===== config.mk =====
export PLATFORM = ihp-sg13g2
export DESIGN_NAME = elevator_datapath
export DESIGN_NICKNAME = d
export VERILOG_FILES = /design/src/rtl/door_timer.sv /design/src/rtl/elevator_datapath.sv
export SDC_FILE = /design/constraint.sdc
export NUM_CORES = 1
export LEC_CHECK = 0
export BUFFER_PORTS_ARGS = -buffer_cell sg13g2_buf_2
export CAP_MARGIN = 10
export CORE_MARGIN = 24
export CORE_UTILIZATION = 55
export CTS_BUF_LIST = sg13g2_buf_4 sg13g2_buf_8 sg13g2_buf_16
export CTS_CLUSTER_DIAMETER = 200
export DETAILED_ROUTE_END_ITERATION = 6
export PLACE_DENSITY = 0.8
export SLEW_MARGIN = 15
export SYNTH_ARGS = -nofsm -noshare
export SYNTH_HDL_FRONTEND = slang
export SYNTH_SLANG_ARGS = --single-unit

===== constraint.sdc =====
create_clock -name clk -period 1.25 [get_ports clk]
set_input_delay 0.25 -clock clk [delete_from_list [all_inputs] [get_ports clk]]
set_output_delay 0.25 -clock clk [all_outputs]
set_load 0.005 [all_outputs]

===== src/rtl/door_timer.sv =====
// Door timer: tracks open/hold/closed and reports the closed status.
// The hold phase keeps the door open for DOOR_CYCLES after open falls.
module door_timer #(
    parameter int DOOR_CYCLES = 3
) (
    input  logic clk,
    input  logic rst,
    input  logic open,
    output logic close
);

    localparam logic [1:0] S_CLOSED = 2'd0;
    localparam logic [1:0] S_OPEN   = 2'd1;
    localparam logic [1:0] S_HOLD   = 2'd2;
    localparam int TW = (DOOR_CYCLES > 1) ? $clog2(DOOR_CYCLES) : 1;

    logic [1:0]    r_state;
    logic [TW-1:0] r_cnt;
    logic          r_close;

    always_ff @(posedge clk or posedge rst) begin
        if (rst) begin
            r_state <= S_CLOSED;
            r_cnt   <= '0;
            r_close <= 1'b1;
        end else begin
            case (r_state)
                S_CLOSED: begin
                    if (open) begin
                        r_state <= S_OPEN;
                        r_close <= 1'b0;
                    end
                end
                S_OPEN: begin
                    if (!open) begin
                        r_state <= S_HOLD;
                        r_cnt   <= '0;
                    end
                end
                S_HOLD: begin
                    if (open) begin
                        r_state <= S_OPEN;
                        r_cnt   <= '0;
                    end else if (r_cnt == TW'(DOOR_CYCLES - 1)) begin
                        r_state <= S_CLOSED;
                        r_cnt   <= '0;
                        r_close <= 1'b1;
                    end else begin
                        r_cnt <= r_cnt + TW'(1);
                    end
                end
                default: begin
                    r_state <= S_CLOSED;
                    r_cnt   <= '0;
                    r_close <= 1'b1;
                end
            endcase
        end
    end

    assign close = r_close;

endmodule


===== src/rtl/elevator_datapath.sv =====
// Elevator datapath: request latch, floor position, travel timing and
// the door timer, feeding status back to the control FSM.
module elevator_datapath #(
    parameter int N_FLOORS    = 8,
    parameter int MOVE_CYCLES = 4,
    parameter int DOOR_CYCLES = 3,
    parameter int FW = (N_FLOORS > 1) ? $clog2(N_FLOORS) : 1
) (
    input  logic                clk,
    input  logic                rst,
    input  logic [N_FLOORS-1:0] call_btn,
    input  logic                up,
    input  logic                down,
    input  logic                open,
    output logic                request_i,
    output logic                request_j_gt_i,
    output logic                request_j_lt_i,
    output logic                close,
    output logic [FW-1:0]       floor,
    output logic                arrive,
    output logic                err
);

    localparam int CW = $clog2(MOVE_CYCLES) + 1;

    logic [N_FLOORS-1:0] r_req;
    logic [FW-1:0]       r_floor;
    logic [CW-1:0]       r_move_cnt;
    logic                r_dir_up;
    logic                r_arrive;
    logic                r_err;

    logic [N_FLOORS-1:0] w_clr;
    logic                w_above;
    logic                w_below;
    logic                w_up_only;
    logic                w_dn_only;
    logic                w_legal;
    logic [CW-1:0]       w_base;
    logic                w_done;

    always_comb begin
        w_clr   = '0;
        w_above = 1'b0;
        w_below = 1'b0;
        if (open) begin
            w_clr[r_floor] = 1'b1;
        end
        for (int k = 0; k < N_FLOORS; k++) begin
            if (FW'(k) > r_floor) w_above = w_above | r_req[k];
            if (FW'(k) < r_floor) w_below = w_below | r_req[k];
        end
    end

    // A direction change restarts the trip; this cycle counts as its first.
    always_comb begin
        w_up_only = up & ~down;
        w_dn_only = down & ~up;
        w_legal   = (w_up_only && (r_floor != FW'(N_FLOORS - 1)))
                  || (w_dn_only && (r_floor != '0));
        w_base    = (r_dir_up != w_up_only) ? '0 : r_move_cnt;
        w_done    = (w_base == CW'(MOVE_CYCLES - 1));
    end

    always_ff @(posedge clk or posedge rst) begin
        if (rst) begin
            r_req      <= '0;
            r_floor    <= '0;
            r_move_cnt <= '0;
            r_dir_up   <= 1'b0;
            r_arrive   <= 1'b0;
            r_err      <= 1'b0;
        end else begin
            r_req    <= (r_req | call_btn) & ~w_clr;
            r_arrive <= 1'b0;
            if (up && down) begin
                r_err <= 1'b1;
            end
            if (w_legal) begin
                r_dir_up <= w_up_only;
                if (w_done) begin
                    r_move_cnt <= '0;
                    r_arrive   <= 1'b1;
                    if (w_up_only) r_floor <= r_floor + FW'(1);
                    else           r_floor <= r_floor - FW'(1);
                end else begin
                    r_move_cnt <= w_base + CW'(1);
                end
            end else begin
                r_move_cnt <= '0;
            end
        end
    end

    door_timer #(
        .DOOR_CYCLES(DOOR_CYCLES)
    ) u_door (
        .clk  (clk),
        .rst  (rst),
        .open (open),
        .close(close)
    );

    assign request_i      = r_req[r_floor];
    assign request_j_gt_i = w_above;
    assign request_j_lt_i = w_below;
    assign floor          = r_floor;
    assign arrive         = r_arrive;
    assign err            = r_err;

endmodule


===== ihp-sg13g2_excerpts/config.mk =====
# From ihp-sg13g2/config.mk (excerpt)
# The design's config.mk overrides what is set with ?=.
export DONT_USE_CELLS += \
sg13g2_lgcp_1 \
sg13g2_sighold \
sg13g2_slgcp_1 \
sg13g2_dfrbp_2
export IO_PLACER_V ?= Metal2
export IO_PLACER_H ?= Metal3
export CORE_MARGIN ?= 17.5
export PLACE_DENSITY ?= 0.65
export MIN_ROUTING_LAYER    ?= Metal2
export MAX_ROUTING_LAYER    ?= Metal5

===== ihp-sg13g2_excerpts/tech.lef =====
# From ihp-sg13g2/lef/sg13g2_tech.lef (excerpt)
LAYER Metal2
  TYPE ROUTING ;
  DIRECTION VERTICAL ;
  PITCH 0.48 ;
  WIDTH 0.20 ;
END Metal2
LAYER Metal3
  TYPE ROUTING ;
  DIRECTION HORIZONTAL ;
  PITCH 0.42 ;
  WIDTH 0.20 ;
END Metal3
LAYER Metal4
  TYPE ROUTING ;
  DIRECTION VERTICAL ;
  PITCH 0.48 ;
  WIDTH 0.20 ;
END Metal4
LAYER Metal5
  TYPE ROUTING ;
  DIRECTION HORIZONTAL ;
  PITCH 0.42 ;
  WIDTH 0.20 ;
END Metal5
# From ihp-sg13g2/lef/sg13g2_stdcell.lef (excerpt)
SITE CoreSite
  CLASS CORE ;
  SIZE 0.48 BY 3.78 ;
END CoreSite

===== ihp-sg13g2_excerpts/setRC.tcl =====
# From ihp-sg13g2/setRC.tcl (excerpt)
# Resistance in kohm and capacitance in pF, per um of wire. Final timing uses extracted values instead.
set_layer_rc -layer Metal2 -resistance 2.53519E-03 -capacitance 1.69121E-04
set_layer_rc -layer Metal3 -resistance 1.54329E-03 -capacitance 1.82832E-04
set_layer_rc -layer Metal4 -resistance 6.31424E-04 -capacitance 1.66454E-04
set_layer_rc -layer Metal5 -resistance 6.84051E-04 -capacitance 8.57431E-05
set_wire_rc -signal -resistance 2.07259E-03 -capacitance 1.73072E-04
set_wire_rc -clock -resistance 2.48603E-03 -capacitance 1.44812E-04

===== ihp-sg13g2_excerpts/cells.lib =====
/* Excerpt of the cell library that the flow read, with its values unchanged. Cells: for some kinds
   of gate, the type with the most total area after synthesis (run 1). It also covers part of the
   worst setup path after synthesis (run 1). Some of that path's arcs have their delay table, in
   full. Of an arc's conditions, only those that set its delay on the path are kept. Further tables
   are examples, with their first few index points only. Other cells, attributes and tables are
   omitted. */
/* ihp-sg13g2/lib/sg13g2_stdcell_typ_1p20V_25C.lib */
library (sg13g2_stdcell_typ_1p20V_25C) {
  delay_model : table_lookup;
  capacitive_load_unit (1,pf);
  leakage_power_unit : "1pW";
  time_unit : "1ns";
  voltage_unit : "1V";
  input_threshold_pct_fall : 50;
  input_threshold_pct_rise : 50;
  nom_temperature : 25;
  nom_voltage : 1.2;
  output_threshold_pct_fall : 50;
  output_threshold_pct_rise : 50;
  slew_lower_threshold_pct_fall : 20;
  slew_lower_threshold_pct_rise : 20;
  slew_upper_threshold_pct_fall : 80;
  slew_upper_threshold_pct_rise : 80;
  operating_conditions (sg13g2_stdcell_typ_1p20V_25C) {
    process : 1;
    temperature : 25;
    voltage : 1.2;
  }
  power_lut_template (POWER_7x7ds1) {
    variable_1 : input_transition_time;
    variable_2 : total_output_net_capacitance;
  }
  lu_table_template (TIMING_DELAY_7x7ds1) {
    variable_1 : input_net_transition;
    variable_2 : total_output_net_capacitance;
  }
  power_lut_template (passive_POWER_7x1ds1) {
    variable_1 : input_transition_time;
  }
  cell (sg13g2_a21oi_1) {
    area : 9.072;
    cell_leakage_power : 114.477;
    pin (Y) {
      direction : "output";
      function : "!((A1*A2)+B1)";
      max_capacitance : 0.3;
      internal_power () {
        related_pin : "B1";
        rise_power (POWER_7x7ds1) {
          index_1 ("0.0186, 0.0966, 0.174");
          index_2 ("0.001, 0.0234, 0.039");
          values ( \
            "0.00220478, 0.00264468, 0.0026041", \
            "0.00214634, 0.00240001, 0.00244723", \
            "0.00229774, 0.00232475, 0.00238325" \
          );
        }
      }
    }
    pin (A1) {
      direction : "input";
      capacitance : 0.00301392;
    }
    pin (A2) {
      direction : "input";
      capacitance : 0.00304949;
    }
    pin (B1) {
      direction : "input";
      capacitance : 0.00287829;
    }
  }
  cell (sg13g2_buf_1) {
    area : 7.2576;
    pin (X) {
      direction : "output";
      function : "A";
      max_capacitance : 0.3;
      timing () {
        related_pin : "A";
        timing_sense : positive_unate;
        timing_type : combinational;
        cell_rise (TIMING_DELAY_7x7ds1) {
          index_1 ("0.0186, 0.0966, 0.174, 0.3294, 0.6408, 1.263, 2.5074");
          index_2 ("0.001, 0.0234, 0.039, 0.0648, 0.108, 0.18, 0.3");
          values ( \
            "0.0497009, 0.115315, 0.158891, 0.230819, 0.350969, 0.551218, 0.884669", \
            "0.0829743, 0.149228, 0.192875, 0.26469, 0.385024, 0.585176, 0.91895", \
            "0.103788, 0.170779, 0.214343, 0.286279, 0.406452, 0.606907, 0.940268", \
            "0.132908, 0.202704, 0.246186, 0.317797, 0.437829, 0.63809, 0.971759", \
            "0.172056, 0.249008, 0.292117, 0.363637, 0.483223, 0.683356, 1.01661", \
            "0.224761, 0.315172, 0.358203, 0.429152, 0.5489, 0.747993, 1.08054", \
            "0.295565, 0.406667, 0.45348, 0.525325, 0.64542, 0.845755, 1.1786" \
          );
        }
      }
    }
    pin (A) {
      direction : "input";
      capacitance : 0.00226339;
    }
  }
  cell (sg13g2_dfrbpq_1) {
    area : 48.9888;
    cell_leakage_power : 510.516;
    pin (Q) {
      direction : "output";
      function : "IQ";
      max_capacitance : 0.3;
    }
    pin (CLK) {
      direction : "input";
      capacitance : 0.00276968;
      internal_power () {
        rise_power (passive_POWER_7x1ds1) {
          index_1 ("0.0186, 0.0966, 0.174");
          values ( \
            "0.0110468, 0.0106605, 0.0106869" \
          );
        }
      }
    }
    pin (D) {
      direction : "input";
      capacitance : 0.00141962;
    }
    pin (RESET_B) {
      direction : "input";
      capacitance : 0.00508666;
    }
    ff (IQ,IQN) {
      clear : "RESET_B'";
      clocked_on : "CLK";
      next_state : "D";
    }
  }
  cell (sg13g2_mux4_1) {
    area : 38.1024;
    pin (X) {
      direction : "output";
      function : "(A0*(!S0*!S1))+(A1*(S0*!S1))+(A2*(!S0*S1))+(A3*(S0*S1))";
      max_capacitance : 0.3;
      timing () {
        related_pin : "S0";
        timing_sense : negative_unate;
        timing_type : combinational;
        when : "(A2 * !A3 * S1)";
        cell_fall (TIMING_DELAY_7x7ds1) {
          index_1 ("0.0186, 0.0966, 0.174, 0.3294, 0.6408, 1.263, 2.5074");
          index_2 ("0.001, 0.0234, 0.039, 0.0648, 0.108, 0.18, 0.3");
          values ( \
            "0.194835, 0.275779, 0.316005, 0.376246, 0.473544, 0.633285, 0.898353", \
            "0.234428, 0.315231, 0.355565, 0.416041, 0.513167, 0.672991, 0.938279", \
            "0.259685, 0.3404, 0.380296, 0.440952, 0.538142, 0.697789, 0.963171", \
            "0.296848, 0.377372, 0.417106, 0.477745, 0.574825, 0.734406, 0.999884", \
            "0.352369, 0.433161, 0.472763, 0.533236, 0.630368, 0.789764, 1.05485", \
            "0.432988, 0.514317, 0.554269, 0.61458, 0.711835, 0.871289, 1.13639", \
            "0.545097, 0.628162, 0.66899, 0.729649, 0.827378, 0.987331, 1.25271" \
          );
        }
      }
    }
    pin (A0) {
      direction : "input";
      capacitance : 0.0027824;
    }
    pin (A1) {
      direction : "input";
      capacitance : 0.00275974;
    }
    pin (A2) {
      direction : "input";
      capacitance : 0.00278105;
    }
    pin (A3) {
      direction : "input";
      capacitance : 0.00284281;
    }
    pin (S0) {
      direction : "input";
      capacitance : 0.00824878;
    }
    pin (S1) {
      direction : "input";
      capacitance : 0.00501805;
    }
  }
  cell (sg13g2_nor2_1) {
    area : 7.2576;
    cell_leakage_power : 82.9235;
    pin (Y) {
      direction : "output";
      function : "!(A+B)";
      max_capacitance : 0.3;
    }
    pin (A) {
      direction : "input";
      capacitance : 0.00304068;
    }
    pin (B) {
      direction : "input";
      capacitance : 0.00291906;
    }
  }
}

### Cells and area after synthesis (run 1), for the excerpt's cell types

Instances and area
* dfrbpq_1: count 22, area of all instances 1077.8 um^2
* a21oi_1: count 19, area of all instances 172.4 um^2
* nor2_1: count 17, area of all instances 123.4 um^2
* mux4_1: count 2, area of all instances 76.2 um^2
* buf_1: count 2, area of all instances 14.5 um^2
* other types (20): count 66, area of all instances 653.0 um^2
* all cells: count 128, area of all instances 2117.2 um^2

### Slew, load and delay along the worst setup path after synthesis (run 1)

Ideal clock, no wire load.

* kind: register to output
* clock arrival at the launching flip-flop: 0.0000 ns

Arc by arc
* dfrbpq_1: arc CLK -> Q, edges rise -> rise, input transition 0.0000 ns, fanout 5, output load 0.0157 pF, cell delay 0.1902 ns, output arrival 0.1902 ns
* buf_1: arc A -> X, edges rise -> rise, input transition 0.0737 ns, fanout 10, output load 0.0436 pF, cell delay 0.1956 ns, output arrival 0.3858 ns
* mux4_1: arc S0 -> X, edges rise -> fall, input transition 0.1852 ns, fanout 1, output load 0.0028 pF, cell delay 0.2690 ns, output arrival 0.6548 ns
* mux2_1: arc A1 -> X, edges fall -> fall, input transition 0.0401 ns, fanout 1, output load 0.0050 pF, cell delay 0.1191 ns, output arrival 0.7740 ns

* data arrival time: 0.7740 ns
* data required time: 1.0000 ns
* path slack: 0.2260 ns

==> summary.md, run 1 <==
| Metric | Value |
|---|---|
| Worst Setup End Kind | output pin |
| Syn Nets | 141 |
| Die height | about 110 um |
| Post-route insts no fill | approximately 160 |
| Synth unique cells | 25 |
| Crit Path Max Fanout | 8 |
| Post-layout minimum cycle time | 1.16 ns |
| WP data arrival | 0.91 ns |
| Final setup violation count | 0 |
| Clock tree from TritonCTS | built |
| Tap cells | 0 |
| Drt drc | 0 |
| Post-Place Setup Slack | ~0.15 ns |
| Count leader, synth | dfrbpq_1 |
| GR peak layer | Metal2 |
| Metal2 Track Usage GR | 11.8% |
| Routed WL | 3740 um |
| Share of the yosys chip area belonging to registers | 50.9% |
| Status | complete, no violations |
| Reg area | 1080 um^2 |
| Final-stage net count | roughly 170 |
| Final ANT Viol Nets | 0 |
| MaxCap Viol Count | 0 |
| Final-layout fill cell count | 170 |
| Pins over their fanout limit | 0 |
| Initial Util | 60.3% |
| Cell Area, Placed | around 2300 um^2 |
| PwrDens | 793 nW/um^2 |
| Port bufs | 21 |
| Initial DRC count | ~130 |
| CTS Buf Count | 5 |
| First-pass GRT wire length | 6110 um |
| Worst vdd ir | 7.00 mV |
| Critical path class | reg -> out |
| Pre-Repair DR Iteration Count | 4 |
| Synth Cell Area | 2120 um^2 |
| H-tree levels | 2 |
| Final TNS setup | 0 ns |
| Pin count of the biggest net entering global routing | 9 |
| Tcrit/Tclk final | between 90 and 100% |
| Site row count | 15 |
| Final core occ | 69.9% |
| Hold Fails Final Rpt | 0 |
| Die Wd | 110 um |
| Synth top area cells | dfrbpq_1, a21oi_1, nor2_1, mux4_1, o21ai_1 |
| P&R area growth vs syn | 15.9% |
| Placed Cells | roughly 150 |
| Max frequency | 865 MHz |
| Mean Syn Cell Area | 16.5 um^2 |
| Synth Register Bits | 22 |
| Vias in the first global route | 1021 |
| Ys Warns | 1 |
| Clock Path Buffers | 2 |
| Clock Root Buffer | buf_4 |
| Die area | 12100 um^2 |
| Multi-input logic area | 945 um^2 |
| Total GRT Usage | 4.54% |
| Static leakage | 79.1 nW |
| # IOs | 22 |
| GR Layer Usage Metal3 | 6.92% |
| RD Place Congestion | between 0.4 and 0.5 |
| Post-route cell area | ~2500 um^2 |
| Initial antenna violation count | 0 |
| Metal4 GRT Util | 0% |
| Core area | 3510 um^2 |
| Synthesized instance count | 128 |
| Worst-path clk slew | approximately 0.05 ns |
| Final Power | 1.95 mW |
| PnR worst setup slack | 0.0935 ns |
| RSZ-0062 raised after global routing | false |
| Share of cells above drive strength 1 | between 20% and 30% |
| GRT Residual Overflow | 0 |
| Worst Max-Slew Pin Slew | 0.204 ns |
| CTS sink cnt | 22 |
| Critical Path RT | 1.00 ns |
| Post-synth top area share | about half |
| Final Max Slew Viols | 0 |
| Hold WS | 0.212 ns |
| Slew margin rel. | approximately nine tenths |
| Hold Crit Class | in -> reg |
| Post-synth top cells | dfrbpq_1, a21oi_1, nor2_1 |
| WL/cell | between 20 and 25 um |
| Area leader, netlist | dfrbpq_1 |
| Vias post-DR | 1014 |
| Post-detail-place hpwl | 2990 um |
| Skew-Pair Late Insertion Delay | 0.19 ns |
| Ys flop type | dfrbpq_1 |
| Via density | 6.30 |
| Critical Path Source Type | register |
| Ant. Diodes | 0 |
| Final clock skew | 0.00589 ns |
final cells by class:
class	instances	share of cell area, %
Clock buffer	5	2.96
Timing Repair Buffer	30	11.3
Clock inverter	2	0.443
Multi-Input combinational cell	90	38.5
Sequential cell	22	44.1
Inverter	12	2.66
per-layer routing:
| layer | wire length, um | part of all wire (%) | vias up |
|---|---|---|---|
| Metal5 | 0 | 0 | - |
| Metal4 | 97 | 2.6 | 0 |
| Metal3 | 1640 | 44 | 24 |
| Metal2 | 2000 | 53 | 467 |
| Metal1 | - | - | 523 |
cell families (layout without fill, tap and decap cells):
kind of cell | count (synthesis) | after routing | share of synthesized area, %
mux | 4 | 4 | 5.31
flops | 22 | 22 | 50.9
xor+xnor | 6 | 6 | 4.11
buf+inv | 16 | 49 | 4.63
simple gates | 45 | 45 | 19.1
compound gates | 35 | 35 | 15.9
state kept, by name, indices dropped and copies added, names as in the netlist:
signal and cells:
u_door.r_cnt 2, r_move_cnt 3, err 1, r_dir_up 1, arrive 1, floor 3, u_door.r_state 2, u_door.close 1
r_req 8
power by group:
part	internal, mW	switching [mW]	total (mW)
Clock	0.152	0.149	0.301
Sequential	1.06	0.0971	1.16
Combinational	0.263	0.228	0.490
cell usage in the layout (no fill, tap or decap), types with 2 or more instances in the layout:
| master | n |
|---|---|
| buf_1 | 5 |
| a22oi_1 | 6 |
| or3_1 | 2 |
| nand3_1 | 4 |
| xor2_1 | 2 |
| dfrbpq_2 | 3 |
| xnor2_1 | 4 |
| mux2_1 | 2 |
| a21oi_1 | 19 |
| dfrbpq_1 | 19 |
| nor2b_1 | 2 |
| mux4_1 | 2 |
| buf_4 | 5 |
| o21ai_1 | 8 |
| and2_1 | 2 |
| nand2_1 | 4 |
| nor2_1 | 16 |
| nor4_1 | 2 |
| inv_1 | 14 |
| nand2b_1 | 6 |
| buf_2 | 24 |
| or2_1 | 3 |
critical path, cell delays in order, from the launching register on:
cell      delay [ns]
dfrbpq_2        0.23
buf_8           0.10
nand2_1         0.07
a21oi_1         0.08
or2_1           0.09
o21ai_1         0.06
buf_2           0.09
path summary, 6_finish.rpt:
check,cells after the start,endpoint,slack (ns),start
min in group asynchronous,2,r_req[4],0.41,rst
hold / removal,2,u_door.r_state[1],0.21,open
setup / recovery,6,request_j_gt_i,0.09,floor[1]
hold reg to reg,2,r_move_cnt[2],0.27,r_move_cnt[2]
setup reg to reg,5,floor[1],0.17,floor[0]
max in group asynchronous,3,r_move_cnt[1],0.60,rst
repair_timing:
item | CTS | global route
endpoints found under the setup margin | 1 | 3
cloned | 0 | 0
resized for setup | 2 | 5
setup buffers | 0 | 0
hold buffers | 0 | 0
Note: power is estimated with default switching activity, not from simulation.
==> run 2: changes to the inputs <==
- CORE_UTILIZATION: 55 -> 50
- CTS_BUF_LIST: sg13g2_buf_4 sg13g2_buf_8 sg13g2_buf_16 -> not set
- PLACE_DENSITY: 0.8 -> 0.77
- clock period: 1.25 -> 0.95 ns (I/O delays scaled with it)
==> run 2 against run 1 <==
Cell count up 14%; the flow now finishes with violations (setup timing); largest power group unchanged; power increased by 39%; final area rose by 10%.
==> summary.md, run 2 (same netlist as run 1, synthesis figures left out) <==
| Metric | Value |
|---|---|
| Critical Path RT | 0.76 ns (was 1.00 ns) |
| Post-layout minimum cycle time | 1.13 ns |
| Most frequent cells in the layout | buf_2, buf_1, nor2_1 (was buf_2, a21oi_1, dfrbpq_1) |
| Multi-input logic area | 982 um^2 (was 945 um^2) |
| Max frequency | 887 MHz |
| Initial antenna violation count | 0 (unchanged) |
| Final TNS setup | -0.530 ns (was 0 ns) |
| Worst Setup End Kind | output pin (unchanged) |
| First-pass GRT wire length | 7010 um (was 6110 um) |
| Final Power | 2.71 mW (was 1.95 mW) |
| Slew margin rel. | 90.0% (was 91.9%) |
| Die area | 12800 um^2 (was 12100 um^2) |
| Tap cells | 0 (unchanged) |
| Top reg by flops | r_req (unchanged) |
| Total GRT Usage | 5.05% (was 4.54%) |
| Pins over their fanout limit | 0 (unchanged) |
| WP data arrival | 0.94 ns (was 0.91 ns) |
| Die height | 113 um (was 110 um) |
| Routed WL | 4470 um (was 3740 um) |
| Ant. Diodes | 0 (unchanged) |
| Clock Root Buffer | buf_2 (was buf_4) |
| Die Wd | 113 um (was 110 um) |
| R2r startpoint | floor[1] (was floor[0]) |
| Final Max Slew Viols | 0 (unchanged) |
| Final ANT Viol Nets | 0 (unchanged) |
| Post-route insts no fill | 183 (was 161) |
| Critical path class | reg -> out (unchanged) |
| Vias post-DR | 1102 (was 1014) |
| Worst Max-Slew Pin Slew | 0.251 ns (was 0.204 ns) |
| Share of cells above drive strength 1 | 30.6% (was 23.0%) |
| Final clock skew | 0.0108 ns (was 0.00589 ns) |
| # IOs | 22 (unchanged) |
| Crit Path Max Fanout | 6 (was 8) |
| Final-layout fill cell count | 181 (was 170) |
| Status | finished with violations (was complete, no violations) |
| GRT Residual Overflow | 0 (unchanged) |
| Hold WS | 0.134 ns (was 0.212 ns) |
| H-tree levels | 2 (unchanged) |
| Clock Path Buffers | 2 (unchanged) |
| R2R Path End | floor[1] (unchanged) |
| Pre-Repair DR Iteration Count | 4 (unchanged) |
| Static leakage | 93.9 nW (was 79.1 nW) |
| Drt drc | 0 (unchanged) |
| Worst path slowest cell | dfrbpq_2 (unchanged) |
| Clock tree from TritonCTS | built (unchanged) |
| Port bufs | 21 (unchanged) |
| Critical Path Source Type | register (unchanged) |
| Reg2reg path depth | 5 (unchanged) |
| Reg2reg setup slack | -0.05 ns (was 0.17 ns) |
| Via density | 6.02 (was 6.30) |
| Pin count of the biggest net entering global routing | 9 (unchanged) |
| RSZ-0062 raised after global routing | true (was false) |
| Leading cell type in the layout, fill and taps excluded | buf_2 (unchanged) |
| Reg area | 1090 um^2 (was 1080 um^2) |
| Hold Crit Class | in -> reg (unchanged) |
| PnR worst setup slack | -0.177 ns (was 0.0935 ns) |
| Hold buffer count at CTS | 0 (unchanged) |
| Site row count | 16 (was 15) |
| Worst path max stage delay | 0.23 ns (about the same) |
| Core area | 3920 um^2 (was 3510 um^2) |
| Vias in the first global route | 1121 (was 1021) |
| PwrDens | 1000 nW/um^2 (was 793 nW/um^2) |
| MaxCap Viol Count | 0 (unchanged) |
| CTS sink cnt | 22 (unchanged) |
| Hold Fails Final Rpt | 0 (unchanged) |
| Failing checks | setup timing |
| Critical Path End | request_j_lt_i (was request_j_gt_i) |
| CTS Buf Count | 5 (unchanged) |
| Initial Util | 54.0% (was 60.3%) |
| Worst-path clk slew | 0.07 ns (was 0.05 ns) |
| CP cell instances | buf_1 > or2_1 > a21oi_2 > a21oi_1 > nand2b_1 > buf_2 (was buf_8 > nand2_1 > a21oi_1 > or2_1 > o21ai_1 > buf_2) |
| P&R area growth vs syn | 27.8% (was 15.9%) |
| Final-stage net count | 196 (was 174) |
| CP startpoint | floor[1] (unchanged) |
| Placed Cells | 164 (was 154) |
| Skew-Pair Late Insertion Delay | 0.20 ns (was 0.19 ns) |
| Largest register FFs | 8 (unchanged) |
| WL/cell | 24.4 um (was 23.2 um) |
| Initial DRC count | 84 (was 127) |
| Worst vdd ir | 9.83 mV (was 7.00 mV) |
| RD Place Congestion | 0.504 (was 0.494) |
| Final setup violation count | 6 (was 0) |
| Tcrit/Tclk final | 119% |
| Post-detail-place hpwl | 3230 um (was 2990 um) |
-- run 2: cell types whose count changed in the layout (fill, tap and decap cells not counted), moves of 4 or more --
cell,delta
buf_1,+15
a21oi_2,+4
dfrbpq_2,+4
dfrbpq_1,-4
a21oi_1,-4
buf_2,+8
buf_4,-5
buf_8,+4
-- run 2: timing repair --
action,in CTS,in global routing
pin swaps,8,8
resized for setup,18,5
endpoints found under the hold margin,0,0
endpoints found under the setup margin,5,7
setup buffers,12,3
-- run 2: worst max-delay path: cells and delay by family (launching register included) --
kind	cells	cell delay, ns
AO/OA/AOI/OAI	2	0.12
flip-flops	1	0.23
buffers and inverters	2	0.15
AND/OR/NAND/NOR	2	0.22
-- run 2: layer usage --
metal | global-route usage [%] | vias to the layer above | wire, um
Metal5 | 0 | - | 5
Metal4 | 0 | 3 | 148
Metal3 | 7.28 | 40 | 1810
Metal2 | 13.7 | 488 | 2510
Metal1 | - | 571 | -
-- run 2: final cells by class --
| class | count | area share, % |
|---|---|---|
| repair buffers | 52 | 18.8 |
| inverters | 12 | 2.55 |
| multi-input cells | 90 | 36.3 |
| clock buffers | 5 | 1.68 |
| clock inverters | 2 | 0.402 |
| flip-flops and latches | 22 | 40.3 |
-- run 2: metrics by stage --
stage / setup slack, ns / area [um^2] / utilization, %
after global routing: -0.264 / 2710 / 69.0
after CTS: -0.165 / 2680 / 68.5
after detailed placement: -0.0389 / 2470 / 63.1
after floorplan: 0.0517 / 2120 / -
final: -0.177 / 2710 / 69.0
after global placement: -0.0221 / 2470 / 63.1
-- run 2: worst min-delay path by stage --
stage,startpoint,to,slack (ns),depth (start not counted)
after floorplan,open,u_door.r_state[1],0.24,1
after global routing,open,u_door.r_state[1],0.12,2
after global placement,r_move_cnt[2],r_move_cnt[2],0.26,2
after detailed placement,r_move_cnt[2],r_move_cnt[2],0.26,2
after CTS,open,u_door.r_state[1],0.12,2
final,open,u_door.r_state[1],0.13,2
-- run 2: power breakdown --
group | switching [mW] | internal, mW
clock | 0.199 | 0.112
combinational | 0.414 | 0.483
sequential | 0.110 | 1.39
